## src/rtl/tage_update_sched.sv

```systemverilog
// Per-domain update FIFOs, round-robin issue toward tage_predictor, and
// misprediction-driven aging sweeps. Define TAGE_SCHED_FLUSH_EN to add flush_i.
module tage_update_sched #(
  parameter int unsigned NUM_DOMAINS = 2,
  parameter int unsigned DEPTH       = 4,
  parameter int unsigned IDX_W       = 32,
  parameter int unsigned AGE_PERIOD  = 256
) (
  input  logic                             clk_i,
  input  logic                             rst_i,
  input  logic [NUM_DOMAINS-1:0]           req_valid_i,
  output logic [NUM_DOMAINS-1:0]           req_ready_o,
  input  logic [NUM_DOMAINS*IDX_W-1:0]     req_idx_i,
  input  logic [NUM_DOMAINS-1:0]           req_taken_i,
  input  logic [NUM_DOMAINS-1:0]           req_correct_i,
  output logic                             upd_valid_o,
  input  logic                             upd_ready_i,
  output logic [IDX_W-1:0]                 upd_idx_o,
  output logic                             upd_taken_o,
  output logic                             upd_correct_o,
  output logic [$clog2(NUM_DOMAINS)-1:0]   upd_domain_o,
  output logic                             age_req_o,
  input  logic                             age_ack_i,
  output logic                             busy_o
`ifdef TAGE_SCHED_FLUSH_EN
  ,
  input  logic [NUM_DOMAINS-1:0]           flush_i
`endif
);

  localparam int unsigned DW = $clog2(NUM_DOMAINS);
  localparam int unsigned AW = $clog2(DEPTH);
  localparam int unsigned CW = $clog2(AGE_PERIOD + 1);
  localparam int unsigned EW = IDX_W + 2;

  localparam logic [AW:0]   PTR_ONE  = 1;
  localparam logic [CW-1:0] CNT_ONE  = 1;
  localparam logic [CW-1:0] CNT_LAST = CW'(AGE_PERIOD - 1);
  localparam logic [DW-1:0] DOM_ONE  = 1;
  localparam logic [DW-1:0] DOM_LAST = DW'(NUM_DOMAINS - 1);

  typedef enum logic [1:0] {
    RUN,
    DRAIN,
    AGE
  } state_t;

  state_t state_q, state_d;

  logic [CW-1:0] miss_q, miss_d;
  logic [DW-1:0] rr_q;

  logic [EW-1:0] mem [NUM_DOMAINS][DEPTH];
  logic [AW:0]   wr_ptr [NUM_DOMAINS];
  logic [AW:0]   rd_ptr [NUM_DOMAINS];

  logic [NUM_DOMAINS-1:0] empty, full, avail, push, pop, flush;
  logic [DW-1:0]          grant;
  logic                   found;
  logic                   load;
  logic                   retire;
  logic [EW-1:0]          grant_entry;

`ifdef TAGE_SCHED_FLUSH_EN
  assign flush = flush_i;
`else
  assign flush = '0;
`endif

  // A flushed FIFO neither accepts a push nor offers its head to the arbiter.
  always_comb begin
    empty = '0;
    full  = '0;
    avail = '0;
    push  = '0;
    for (int unsigned d = 0; d < NUM_DOMAINS; d++) begin
      empty[d] = (wr_ptr[d] == rd_ptr[d]);
      full[d]  = (wr_ptr[d][AW] != rd_ptr[d][AW]) &&
                 (wr_ptr[d][AW-1:0] == rd_ptr[d][AW-1:0]);
      avail[d] = !empty[d] && !flush[d];
      push[d]  = req_valid_i[d] && !full[d] && !flush[d];
    end
  end

  assign req_ready_o = ~full;

  always_comb begin
    int unsigned cand;
    cand  = 0;
    found = 1'b0;
    grant = '0;
    for (int unsigned k = 0; k < NUM_DOMAINS; k++) begin
      cand = int'(rr_q) + k;
      if (cand >= NUM_DOMAINS) cand = cand - NUM_DOMAINS;
      if (!found && avail[cand[DW-1:0]]) begin
        found = 1'b1;
        grant = cand[DW-1:0];
      end
    end
  end

  assign grant_entry = mem[grant][rd_ptr[grant][AW-1:0]];
  assign retire      = upd_valid_o && upd_ready_i;
  assign load        = (state_q == RUN) && (!upd_valid_o || upd_ready_i) && found;

  always_comb begin
    pop = '0;
    for (int unsigned d = 0; d < NUM_DOMAINS; d++) begin
      pop[d] = load && (grant == DW'(d));
    end
  end

  always_ff @(posedge clk_i) begin
    for (int unsigned d = 0; d < NUM_DOMAINS; d++) begin
      if (push[d]) begin
        mem[d][wr_ptr[d][AW-1:0]] <= {req_taken_i[d], req_correct_i[d],
                                      req_idx_i[d*IDX_W +: IDX_W]};
      end
    end
  end

  always_ff @(posedge clk_i or posedge rst_i) begin
    if (rst_i) begin
      for (int unsigned d = 0; d < NUM_DOMAINS; d++) begin
        wr_ptr[d] <= '0;
        rd_ptr[d] <= '0;
      end
    end else begin
      for (int unsigned d = 0; d < NUM_DOMAINS; d++) begin
        if (push[d]) wr_ptr[d] <= wr_ptr[d] + PTR_ONE;
        if (flush[d]) rd_ptr[d] <= wr_ptr[d];
        else if (pop[d]) rd_ptr[d] <= rd_ptr[d] + PTR_ONE;
      end
    end
  end

  always_ff @(posedge clk_i or posedge rst_i) begin
    if (rst_i) begin
      rr_q <= '0;
    end else if (load) begin
      rr_q <= (grant == DOM_LAST) ? '0 : grant + DOM_ONE;
    end
  end

  always_ff @(posedge clk_i or posedge rst_i) begin
    if (rst_i) begin
      upd_valid_o   <= 1'b0;
      upd_idx_o     <= '0;
      upd_taken_o   <= 1'b0;
      upd_correct_o <= 1'b0;
      upd_domain_o  <= '0;
    end else if (load) begin
      upd_valid_o   <= 1'b1;
      upd_taken_o   <= grant_entry[EW-1];
      upd_correct_o <= grant_entry[EW-2];
      upd_idx_o     <= grant_entry[IDX_W-1:0];
      upd_domain_o  <= grant;
    end else if (retire) begin
      upd_valid_o   <= 1'b0;
    end
  end

  // Misses are only counted in RUN; the retire that reaches the period clears
  // the counter and starts the drain.
  always_comb begin
    state_d = state_q;
    miss_d  = miss_q;
    case (state_q)
      RUN: begin
        if (retire && !upd_correct_o) begin
          if (miss_q == CNT_LAST) begin
            miss_d  = '0;
            state_d = DRAIN;
          end else begin
            miss_d = miss_q + CNT_ONE;
          end
        end
      end
      DRAIN: begin
        if (!upd_valid_o) state_d = AGE;
      end
      AGE: begin
        if (age_ack_i) state_d = RUN;
      end
      default: state_d = RUN;
    endcase
  end

  always_ff @(posedge clk_i or posedge rst_i) begin
    if (rst_i) begin
      state_q <= RUN;
      miss_q  <= '0;
    end else begin
      state_q <= state_d;
      miss_q  <= miss_d;
    end
  end

  assign age_req_o = (state_q == AGE);
  assign busy_o    = (~&empty) || upd_valid_o || (state_q != RUN);

endmodule

```

## config.mk

```make
export PLATFORM = ihp-sg13g2
export DESIGN_NAME = tage_update_sched
export DESIGN_NICKNAME = d
export VERILOG_FILES = /design/src/rtl/tage_update_sched.sv
export SDC_FILE = /design/constraint.sdc
export NUM_CORES = 1
export LEC_CHECK = 0
export BUFFER_PORTS_ARGS = -buffer_cell sg13g2_buf_2
export CAP_MARGIN = 10
export CORE_MARGIN = 22
export CORE_UTILIZATION = 55
export DETAILED_ROUTE_END_ITERATION = 8
export MAX_ROUTING_LAYER = Metal4
export PLACE_DENSITY = 0.77
export SLEW_MARGIN = 15
export SYNTH_ARGS = -nofsm -noshare
export SYNTH_HDL_FRONTEND = slang
export SYNTH_SLANG_ARGS = --single-unit
```

## constraint.sdc

```tcl
create_clock -name clk_i -period 4.3 [get_ports clk_i]
set_clock_uncertainty 0.15 [all_clocks]
set_input_delay 0.43 -clock clk_i [delete_from_list [all_inputs] [get_ports clk_i]]
set_output_delay 0.43 -clock clk_i [all_outputs]
set_load 0.05 [all_outputs]
```

# Word level (Yosys, flattened, before mapping)
# Memory sizes are Yosys's and may differ from the RTL's.
# Cells that the tools add are included.
[totals] register_bits=60 ramBits=272 word_cells=114 n_memories=1
[op_classes] n_addsub=9 n_lt_le_gt_ge=10 eq_ne=13 n_mux=33 n_bitwise=6 reduce_logical=30
[memory_table] memory="mem" depth=2 word_bits=136 read_ports=1 rd_clocked_by_memory_dff=0 write_ports=2 line="53" source="logic [EW-1:0] mem [NUM_DOMAINS][DEPTH];"
[ops] operator="136-bit 2-to-1 mux" n=2
[ops] operator="34-bit demux with 2-bit select" n=2
[ops] operator="34-bit 2-to-1 mux" n=4
[ops] operator="34-bit binary-select mux with 2-bit select" n=1
[ops] operator="1-bit 2-to-1 mux" n=15
[ops] operator="2-bit 2-to-1 mux" n=7
[ops] operator="1-bit logical AND" n=13
[ops] operator="3-bit by 1-bit adder with 3-bit output (second input constant)" n=4
[ops] operator="9-bit by 1-bit adder with 9-bit output (second input constant)" n=1
[ops] operator="9-bit by 8-bit == test with 1-bit output (second input constant)" n=1
[ops] operator="3-bit greater-or-equal comparator (second input constant)" n=3
[ops] operator="9-bit 2-to-1 mux" n=1
[ops] operator="2-bit inverter with 3-bit output" n=3
[ops] operator="1-bit zero test" n=8
[ops] operator="3-bit == test" n=2
[ops] operator="3-bit by 1-bit < comparator with 1-bit output (second input constant)" n=2
[ops] operator="2-bit by 1-bit != test with 1-bit output (second input constant)" n=3
[ops] operator="2-bit case mux with 3 select lines" n=1
[ops] operator="2-bit == test" n=2
[ops] operator="2-bit greater-or-equal comparator (second input constant)" n=2
[ops] operator="1-bit by 2-bit < comparator with 1-bit output (second input constant)" n=2
[ops] operator="2-bit AND reduction" n=2
[ops] operator="4-bit AND reduction" n=1
[ops] operator="2-bit nonzero test" n=2
[ops] operator="other kinds (13)" n=17

# Depth between registers and ports, before layout
# Gate-level depths: netlist (run 1).
[depth] ltp_word=16 ltp_mapped=10 ltp_nobuf=6

# Least setup slack after synthesis (run 1)
# No wires, ideal clock.
[synth_path] path_kind="register -> register" startpoint="register rd_ptr[0] in the netlist's numbering" endpoint="memory mem[1][91] in the netlist's numbering" setup_ps=122 t_arrival_ps=1428 slack_ps=2600 path_stages_with_launch=10 synth_period_minus_slack_ps=1700 path_cell_list="dfrbpq_1 buf_8 xnor2_1 nand3b_1 and2_1 nand2_2 or2_1 buf_8 buf_16 mux2_1"
[synth_lines] item="start, declared" line="55" source="logic [AW:0] rd_ptr [NUM_DOMAINS];"
[synth_lines] item="start signal, assigned by index" line="131" source="if (flush[d]) rd_ptr[d] <= wr_ptr[d];"
[synth_lines] item="start signal, assigned by index" line="132" source="else if (pop[d]) rd_ptr[d] <= rd_ptr[d] + PTR_ONE;"
[synth_lines] item="end, declared" line="53"

==> run_results.csv, run 1 <==
group,metric,value,unit
drt,vias_per_cell,5.67,
placement,dpl.hpwl,35600,microns
timing,worstMarginPinSlew,0.595,ns
layout,final_common_cell,"dfrbpq_1",
timing,fmax,0.392,GHz
floorplan,start_util,55.6,%
synthesis,synth_comb_area_leader,"multiplexers",
clocking,clk_path_buf_depth,3,
layout,final_cell_mix,"dfrbpq_1, mux2_1, tiehi",
setup_path,path_max_fanout,8,
floorplan,pin_count,114,
placement,routabilityCongestion,0.629,
floorplan,nWellTaps,0,
clocking,cts-root-buf,"buf_8",
global_routing,grt_usage,11.7,%
floorplan,fp.dieH,269,microns
drt,totalWireLength,46100,microns
synthesis,synth_mux_area_share,25.9,%
setup_path,cp_data_required_time,4.35,ns
timing,finalCriticalPeriod,2.55,ns
timing,drv_fanout,0,
timing,hold_slack,0.128,ns
layout,nNetsFinal,1610,
setup_path,crit_path_end_kind,"register",
layout,seqCellArea,0.0163,sq mm
clocking,clock-sinks,332,
setup_path,crit_type,"reg2reg",
setup_path,critPathArrivalTime,2.60,ns
global_routing,grt-ovfl-total,0,
synthesis,synth-seq-cells,332,
synthesis,synth_top_cell_by_area,"dfrbpq_1",
power,worst_ir_drop_vdd,0.00797,V
timing,rsz0062_at_grt,"no",
synthesis,synth_top_cell_area_share,58.3,%
drt,drt_iter0_drc,350,
timing,hold_viol_final,0,
power,p_leak,1.34,uW
clocking,worstSkewPairLatency,0.32,ns
floorplan,num_rows,59,
timing,finalCritPeriodShare,59.3,%
clocking,ctsResizeCount,0,
layout,fillers,2264,
layout,synthToLayoutAreaGrowth,16.6,%
synthesis,synth-xor-area-share,1.51,%
global_routing,grt_pass1_wl,71300,microns
job,cap_violations,0,
drt,ant_nets,0,
status,outcome,"completed",
global_routing,antenna_found_initial,0,
global_routing,grt_max_degree,9,
synthesis,synth.distinct_cells,31,
synthesis,ys.warnings.count,1,
synthesis,synth_area,0.0279,sq mm
hold_path,hp-class,"reg2reg",
timing,max_slew_margin,76.3,%
clocking,cts_setup_buffers,0,
layout,multiInputGateArea,0.0101,sq mm
timing,setup-violations-final,0,
synthesis,synth.area.top_cells,"dfrbpq_1, mux2_1, mux4_1, buf_8, nand2_1",
synthesis,synth_cells,1085,
clocking,htree_num_levels,3,
synthesis,seq_area_frac_synth,58.3,%
clocking,cts_hold_buffers,0,
floorplan,core-area,0.0501,sq mm
placement,io_buffers,113,
clocking,path_clk_slew,0.03,ns
drt,first_pass_iters,4,
timing,report.final.slew_viol_count,0,
floorplan,die_w,269,microns
timing,setup_tns,0,ns
synthesis,synth-compound-area-share,3.33,%
drt,vias,8743,
drt,wl_per_cell,29.9,microns
global_routing,grt_pass1_vias,10000,
floorplan,dieArea,0.0724,sq mm
layout,insertedDiodeCount,0,
power,pwr_density_cell,421,mW/mm^2
layout,layout-drive-gt1-share,11.4,%
synthesis,synthSimpleGateAreaFrac,5.60,%
clocking,cts_tree,"built",
setup_path,worstSetupStartpointType,"register",
clocking,cts_buffers,51,
synthesis,syn_avg_cell_area,25.7,sq um
drt,route.detailed.drc,0,
-- layout make-up --
type	count	area share (%)
Timing Repair Buffer	208	5.28
Multi-Input combinational cell	665	31.1
Clock inverter	1	0.0335
Clock buffer	57	7.35
Tie cell	272	6.07
Inverter	6	0.100
Sequential cell	332	50.0
-- metal layers --
layer / track usage, % / vias up / routed length [microns]
Metal5: - / - / 0
Metal4: 0.00598 / 0 / 475
Metal3: 14.2 / 73 / 21600
Metal2: 20.1 / 3860 / 24100
Metal1: - / 4810 / -
-- registers in the layout, indices dropped and copies added, names as in the netlist --
| signal | cells |
|---|---|
| mem | 272 |
| upd_idx_o | 32 |
| miss_q | 9 |
| rd_ptr | 6 |
| wr_ptr | 6 |
| state_q | 2 |
| rr_q | 1 |
| upd_correct_o | 1 |
| upd_domain_o | 1 |
| upd_taken_o | 1 |
| upd_valid_o | 1 |
-- cells by family after synthesis --
logic type,after synthesis
buf+inv,87
mux,358
xor+xnor,29
flops,332
simple gates,181
other cells,1
compound gates,97
-- critical path, cell delays in order (launching register included) --
cell and delay [ns]:
dfrbpq_1 0.27, buf_1 0.31, xnor2_1 0.18, nand3_1 0.17
and2_1 0.14, nand3b_1 0.14, buf_1 0.22, buf_1 0.22
buf_1 0.22, buf_1 0.20, mux2_1 0.20
-- metrics by stage --
step	cell area, sq um	total power, uW	setup WS [ns]	instances	utilization (%)
2_1_floorplan	29800	10400	2.46	1356	-
3_3_place_gp	30100	11000	1.87	1483	60.1
3_5_place_dp	30100	11100	1.77	1483	60.1
4_1_cts	32500	13800	1.75	1541	64.9
5_1_grt	32500	14300	1.56	1541	64.9
6_report	32500	13700	1.75	1541	64.9
-- Yosys cell counts --
cell type	instances
xnor2_1	23
o21ai_1	26
nand3b_1	6
mux2_1	322
buf_8	37
nor2b_1	32
nor3_1	3
a22oi_1	17
nor2_2	3
or2_1	3
and3_1	2
inv_1	6
nand2_2	1
tiehi	1
nand2b_1	3
buf_16	4
nand3_1	26
buf_2	12
a21o_1	2
nand2_1	71
mux4_1	36
nand4_1	2
buf_4	11
xor2_1	6
and4_1	2
and2_1	25
dfrbpq_1	332
a21oi_1	50
buf_1	17
nor2_1	2
a221oi_1	2
-- power breakdown --
group / internal (uW) / switching (uW)
clock: 1770 / 895
sequential: 6330 / 567
combinational: 2220 / 1920
-- worst paths after layout --
check | start | endpoint | slack, ns | depth (start not counted)
min in group asynchronous | rst_i | wr_ptr[3]$_DFFE_PP0P_ | 0.41 | 2
setup reg to reg | rd_ptr[3]$_DFFE_PP0P_ | mem[0][59]$_DFFE_PP_ | 1.75 | 10
hold / removal | miss_q[8]$_DFFE_PP0P_ | miss_q[8]$_DFFE_PP0P_ | 0.13 | 1
setup / recovery | rd_ptr[3]$_DFFE_PP0P_ | mem[0][59]$_DFFE_PP_ | 1.75 | 10
max in group asynchronous | rst_i | upd_idx_o[16]$_DFFE_PP0P_ | 2.83 | 5
hold reg to reg | miss_q[8]$_DFFE_PP0P_ | miss_q[8]$_DFFE_PP0P_ | 0.13 | 1
Note: power is estimated with default switching activity, not from simulation.
==> run 2: changes to the inputs <==
--- a/config.mk
+++ b/config.mk
@@ -8,10 +8,10 @@
 export BUFFER_PORTS_ARGS = -buffer_cell sg13g2_buf_2
 export CAP_MARGIN = 10
 export CORE_MARGIN = 22
-export CORE_UTILIZATION = 55
+export CORE_UTILIZATION = 54
 export DETAILED_ROUTE_END_ITERATION = 8
 export MAX_ROUTING_LAYER = Metal4
-export PLACE_DENSITY = 0.77
+export PLACE_DENSITY = 0.78
 export SLEW_MARGIN = 15
 export SYNTH_ARGS = -nofsm -noshare
 export SYNTH_HDL_FRONTEND = slang
==> constraint.sdc (replaced) <==
create_clock -name clk_i -period 2.1 [get_ports clk_i]
set_clock_uncertainty 0.15 [all_clocks]
set_input_delay 0.21 -clock clk_i [delete_from_list [all_inputs] [get_ports clk_i]]
set_output_delay 0.21 -clock clk_i [all_outputs]
set_load 0.05 [all_outputs]
==> run_results.csv, run 2 (synthesis gave the netlist of run 1 again) <==
group,metric,value,unit
layout,fin_util,66.9,%
global_routing,antenna_found_initial,0,
floorplan,num_rows,59,
drt,drt_iter0_drc,300,
layout,fillers,2174,
hold_path,hold_start,"upd_ready_i",
layout,nNetsFinal,1699,
timing,report.final.slew_viol_count,0,
placement,dpl.hpwl,36800,microns
hold_path,hp-class,"in2reg",
layout,final_cell_mix,"dfrbpq_1, mux2_1, tiehi",
setup_path,worstSetupStartpointType,"register",
clocking,path_clk_slew,0.03,ns
floorplan,core-area,0.0506,sq mm
power,worst_ir_drop_vdd,0.00664,V
timing,setup_tns,0,ns
drt,wl_per_cell,29.7,microns
hold_path,worstHoldEndpoint,"upd_valid_o$_DFFE_PP0P_",
job,cap_violations,0,
placement,io_buffers,113,
global_routing,grt_pass1_wl,74800,microns
clocking,clk_path_buf_depth,3,
clocking,cts-root-buf,"buf_8",
timing,hold_viol_final,0,
power,p_leak,1.33,uW
power,pwr_density_cell,837,mW/mm^2
status,outcome,"completed",
layout,multiInputGateArea,0.0101,sq mm
clocking,cts_buffers,51,
floorplan,pin_count,114,
setup_path,crit_path_top_delay_cell,"nand3_1",
drt,totalWireLength,48400,microns
layout,final_cell_count_no_fill,1630,
timing,fmax,0.542,GHz
floorplan,fp.dieH,271,microns
timing,setup-violations-final,0,
layout,design_area,0.0339,sq mm
setup_path,crit_type,"reg2out",
layout,final_common_cell,"dfrbpq_1",
floorplan,nWellTaps,0,
placement,dp_cells,1501,
setup_path,slowest_delay,0.25,ns
setup_path,r2r_start,"rd_ptr[3]$_DFFE_PP0P_",
floorplan,start_util,55.1,%
timing,max_slew_margin,79.0,%
hold_path,whs_path_depth,3,
global_routing,grt-ovfl-total,0,
setup_path,critPathArrivalTime,1.49,ns
drt,vias,9317,
global_routing,grt_max_degree,9,
floorplan,die_w,271,microns
drt,vias_per_cell,5.72,
timing,hold_slack,0.0572,ns
layout,seqCellArea,0.0163,sq mm
layout,layout-drive-gt1-share,12.1,%
setup_path,path_max_fanout,6,
layout,synthToLayoutAreaGrowth,21.6,%
floorplan,dieArea,0.0735,sq mm
setup_path,cp_data_required_time,1.74,ns
setup_path,r2r_end,"mem[0][114]$_DFFE_PP_",
placement,postPlaceCellArea,0.0303,sq mm
setup_path,r2r_slack,0.28,ns
drt,route.detailed.drc,0,
timing,rsz0062_at_grt,"no",
layout,largest_reg_flops,272,
placement,routabilityCongestion,0.612,
drt,ant_nets,0,
timing,worstMarginPinSlew,0.526,ns
global_routing,grt_pass1_vias,10600,
clocking,htree_num_levels,3,
drt,first_pass_iters,4,
layout,insertedDiodeCount,0,
timing,finalCriticalPeriod,1.85,ns
timing,drv_fanout,0,
clocking,cts_tree,"built",
global_routing,grt_usage,12.1,%
timing,finalCritPeriodShare,87.9,%
clocking,clock-sinks,332,
setup_path,rr_worst_depth,7,
setup_path,crit_path_end_kind,"output port",
setup_path,path_cells,"xnor2_1 -> nand3_1 -> nor2_2 -> nand3b_1 -> buf_2",
clocking,worstSkewPairLatency,0.32,ns
## run 2: what timing repair did
action | in CTS | in global routing
hold endpoints to repair | 275 | 0
gates resized for setup | 0 | 0
hold buffers | 71 | 0
setup buffers | 0 | 0
## run 2: layout make-up
type	count	share of cell area [%]
sequential	332	48.0
multi-input combinational	665	29.9
timing repair buffer	297	9.15
clock buffer	57	7.05
tie	272	5.82
inverter	6	0.0963
clock inverter	1	0.0321
## run 2: worst max path at each step
stage / from / to / slack [ns] / cells after the start
after detailed placement: wr_ptr[0]$_DFFE_PP0P_ / mem[1][97]$_DFFE_PP_ / 0.28 / 7
after CTS: rd_ptr[0]$_DFFE_PP0P_ / busy_o / 0.21 / 5
after global routing: wr_ptr[0]$_DFFE_PP0P_ / busy_o / 0.02 / 5
after floorplan: rd_ptr[0]$_DFFE_PP0P_ / mem[1][91]$_DFFE_PP_ / 0.40 / 9
final: wr_ptr[0]$_DFFE_PP0P_ / busy_o / 0.25 / 5
after global placement: wr_ptr[0]$_DFFE_PP0P_ / mem[1][89]$_DFFE_PP_ / 0.35 / 7
## run 2: metrics by stage
step           worst slack [ns]  power [uW]
2_1_floorplan             0.400       21300
3_3_place_gp              0.347       22600
3_5_place_dp              0.281       22900
4_1_cts                   0.214       28500
5_1_grt                  0.0199       29600
6_report                  0.254       28400
## run 2: power by group
group / switching [uW] / internal (uW) / total [uW]
combinational: 4030 / 4730 / 8760
sequential: 1190 / 13000 / 14100
clock: 1840 / 3620 / 5460
total: 7060 / 21300 / 28400
## run 2: metal layers
layer	wire length [microns]	GRT usage, %	vias up
Metal5	0	-	-
Metal4	397	0.0354	0
Metal3	22600	14.6	68
Metal2	25500	20.9	4258
Metal1	-	-	4991
## run 2: critical path: cells and delay by family (launching register included)
kind	cells	cell delay [ns]
buffers and inverters	1	0.18
AND/OR/NAND/NOR	3	0.58
flip-flops	1	0.24
XOR/XNOR	1	0.16
==> run 3: changes to the inputs <==
--- a/config.mk
+++ b/config.mk
@@ -5,6 +5,7 @@
 export SDC_FILE = /design/constraint.sdc
 export NUM_CORES = 1
 export LEC_CHECK = 0
+export ABC_AREA = 1
 export BUFFER_PORTS_ARGS = -buffer_cell sg13g2_buf_2
 export CAP_MARGIN = 10
 export CORE_MARGIN = 22
==> run_results.csv, run 3 <==
group,metric,value,unit
placement,routabilityCongestion,0.615,
clocking,cts-root-buf,"buf_8",
setup_path,path_max_fanout,8,
layout,seqCellArea,0.0163,sq mm
global_routing,grt-ovfl-total,0,
drt,ant_nets,0,
floorplan,die_w,274,microns
floorplan,dieArea,0.0752,sq mm
global_routing,grt_pass1_wl,93300,microns
status,outcome,"completed",
setup_path,worstSetupStartpointType,"register",
job,cap_violations,0,
setup_path,path_cells,"xnor2_1 -> nand3_1 -> nand2_2 -> nand2_2 -> nand2_2 -> buf_8 -> buf_2 -> buf_2 -> nand3_1 -> nand2_1 -> nand3_1 -> nand2_1 -> nand2_1 -> nand2_1",
synthesis,synth_flop_cell,"dfrbpq_1",
timing,finalCritPeriodShare,90.1,%
setup_path,crit_type,"reg2reg",
setup_path,crit_path_end_kind,"register",
floorplan,nWellTaps,0,
global_routing,antenna_found_initial,0,
setup_path,critPathLaunch,"wr_ptr[3]$_DFFE_PP0P_",
layout,multiInputGateArea,0.0104,sq mm
global_routing,grt_max_degree,9,
placement,dpl.hpwl,46300,microns
setup_path,r2r_end,"upd_idx_o[21]$_DFFE_PP0P_",
setup_path,slowest_delay,0.23,ns
hold_path,hp-class,"in2reg",
layout,fillers,2454,
timing,rsz0062_at_grt,"no",
layout,nNetsFinal,2474,
clocking,htree_num_levels,3,
drt,vias,13500,
setup_path,r2r_start,"wr_ptr[3]$_DFFE_PP0P_",
synthesis,synth_top_cell_by_area,"dfrbpq_1",
layout,insertedDiodeCount,0,
timing,max_slew_margin,85.0,%
synthesis,seq_area_frac_synth,56.8,%
synthesis,syn_avg_cell_area,15.8,sq um
floorplan,fp.dieH,274,microns
drt,wl_per_cell,24.8,microns
layout,synthToLayoutAreaGrowth,23.8,%
drt,first_pass_iters,5,
timing,setup-violations-final,0,
setup_path,r2r_slack,0.21,ns
global_routing,grt_usage,14.2,%
floorplan,start_util,54.9,%
layout,final_cell_mix,"nand2_1, dfrbpq_1, o21ai_1",
clocking,cts_tree,"built",
drt,totalWireLength,59700,microns
placement,postPlaceCellArea,0.0319,sq mm
setup_path,critPathArrivalTime,1.95,ns
clocking,worstSkewPairLatency,0.32,ns
timing,drv_fanout,0,
synthesis,synth_most_common_cell,"nand2_1",
layout,layout-drive-gt1-share,9.02,%
placement,io_buffers,113,
synthesis,synthTopCellsByCount,"nand2_1, dfrbpq_1, o21ai_1",
layout,fin_util,67.9,%
drt,vias_per_cell,5.63,
timing,hold_slack,0.0159,ns
clocking,cts_buffers,51,
timing,report.final.slew_viol_count,0,
clocking,clk_path_buf_depth,3,
layout,largest_reg_flops,272,
layout,final_common_cell,"nand2_1",
setup_path,crit_top_cell,"nand2_1",
timing,hold_viol_final,0,
synthesis,synth.distinct_cells,26,
synthesis,synth_cells,1806,
timing,finalCriticalPeriod,1.89,ns
setup_path,cp-endpoint,"upd_idx_o[21]$_DFFE_PP0P_",
floorplan,core-area,0.0521,sq mm
timing,fmax,0.528,GHz
timing,worstMarginPinSlew,0.376,ns
floorplan,num_rows,60,
setup_path,cp_data_required_time,2.15,ns
clocking,clock-sinks,332,
setup_path,rr_worst_depth,14,
synthesis,synth-seq-cells,332,
setup_path,crit_path_top_delay_cell,"dfrbpq_1",
drt,drt_iter0_drc,741,
timing,setup_tns,0,ns
layout,design_area,0.0354,sq mm
clocking,path_clk_slew,0.03,ns
synthesis,ys.warnings.count,1,
hold_path,hold_start,"req_idx_i[18]",
floorplan,pin_count,114,
synthesis,synth.area.top_cells,"dfrbpq_1, nand2_1, o21ai_1, nand3_1, a21oi_1",
synthesis,synth_top_cell_area_share,56.8,%
global_routing,grt_pass1_vias,14100,
drt,route.detailed.drc,0,
synthesis,synth_area,0.0286,sq mm
## run 3: changes by cell type after synthesis, moves of 31 or more
cell	delta
nand2_1	+482
mux2_1	-322
o21ai_1	+256
nand3_1	+187
a21oi_1	+90
inv_1	+85
buf_1	+49
mux4_1	-36
buf_2	+33
nor2b_1	-31
## run 3: how the worst min path moves through the flow
stage	end	slack (ns)	cells past startpoint
after floorplan	miss_q[8]$_DFFE_PP0P_	0.1	2
after global placement	miss_q[8]$_DFFE_PP0P_	0.11	2
after detailed placement	miss_q[7]$_DFFE_PP0P_	0.13	1
after CTS	mem[0][120]$_DFFE_PP_	0.002	3
after global routing	mem[0][120]$_DFFE_PP_	0.004	3
final	mem[0][120]$_DFFE_PP_	0.02	3
## run 3: layer usage
metal	vias up	routed length [microns]	GRT usage [%]
Metal5	-	0	-
Metal3	311	28000	17.4
Metal1	7154	-	-
Metal4	0	1760	0.205
Metal2	6072	29900	24.3
## run 3: cells by family after synthesis
group,count (synthesis),synth area share (%)
buffers and inverters,235,6.94
other,1,0.0254
AO/OA/AOI/OAI,422,13.4
XOR/XNOR,22,1.12
AND/OR/NAND/NOR,794,21.7
flip-flops,332,56.8
## run 3: area by class of cell
type | instances | share of cell area [%]
Sequential cell | 332 | 45.9
Multi-Input combinational cell | 1238 | 29.2
Timing Repair Buffer | 411 | 11.0
Clock buffer | 57 | 6.74
Tie cell | 272 | 5.57
Inverter | 94 | 1.48
Clock inverter | 1 | 0.0307
## run 3: what timing repair did
item / CTS / global route
hold buffers: 65 / 0
setup endpoints to repair: 0 / 3
hold endpoints to repair: 223 / 0
setup buffers: 0 / 3
resized for setup: 0 / 2
## run 3: metrics by stage
step	cells	setup slack [ns]
detailed placement	2279	0.216
CTS	2402	0.171
global route	2405	0.0326
finish	2405	0.208
floorplan	2077	0.415
global placement	2279	0.238
## run 3: worst max-delay path: cells and delay by family, from the launching register on
family                    cells  cell delay (ns)
xor gates and xnor gates      1             0.13
and+or+nand+nor              10             0.88
DFF                           1             0.23
buffers and inverters         3             0.39
Power of run 3 is left out: the tool's default activity adds up to more than one toggle a clock period on the data nets, which glitch-free logic cannot reach.
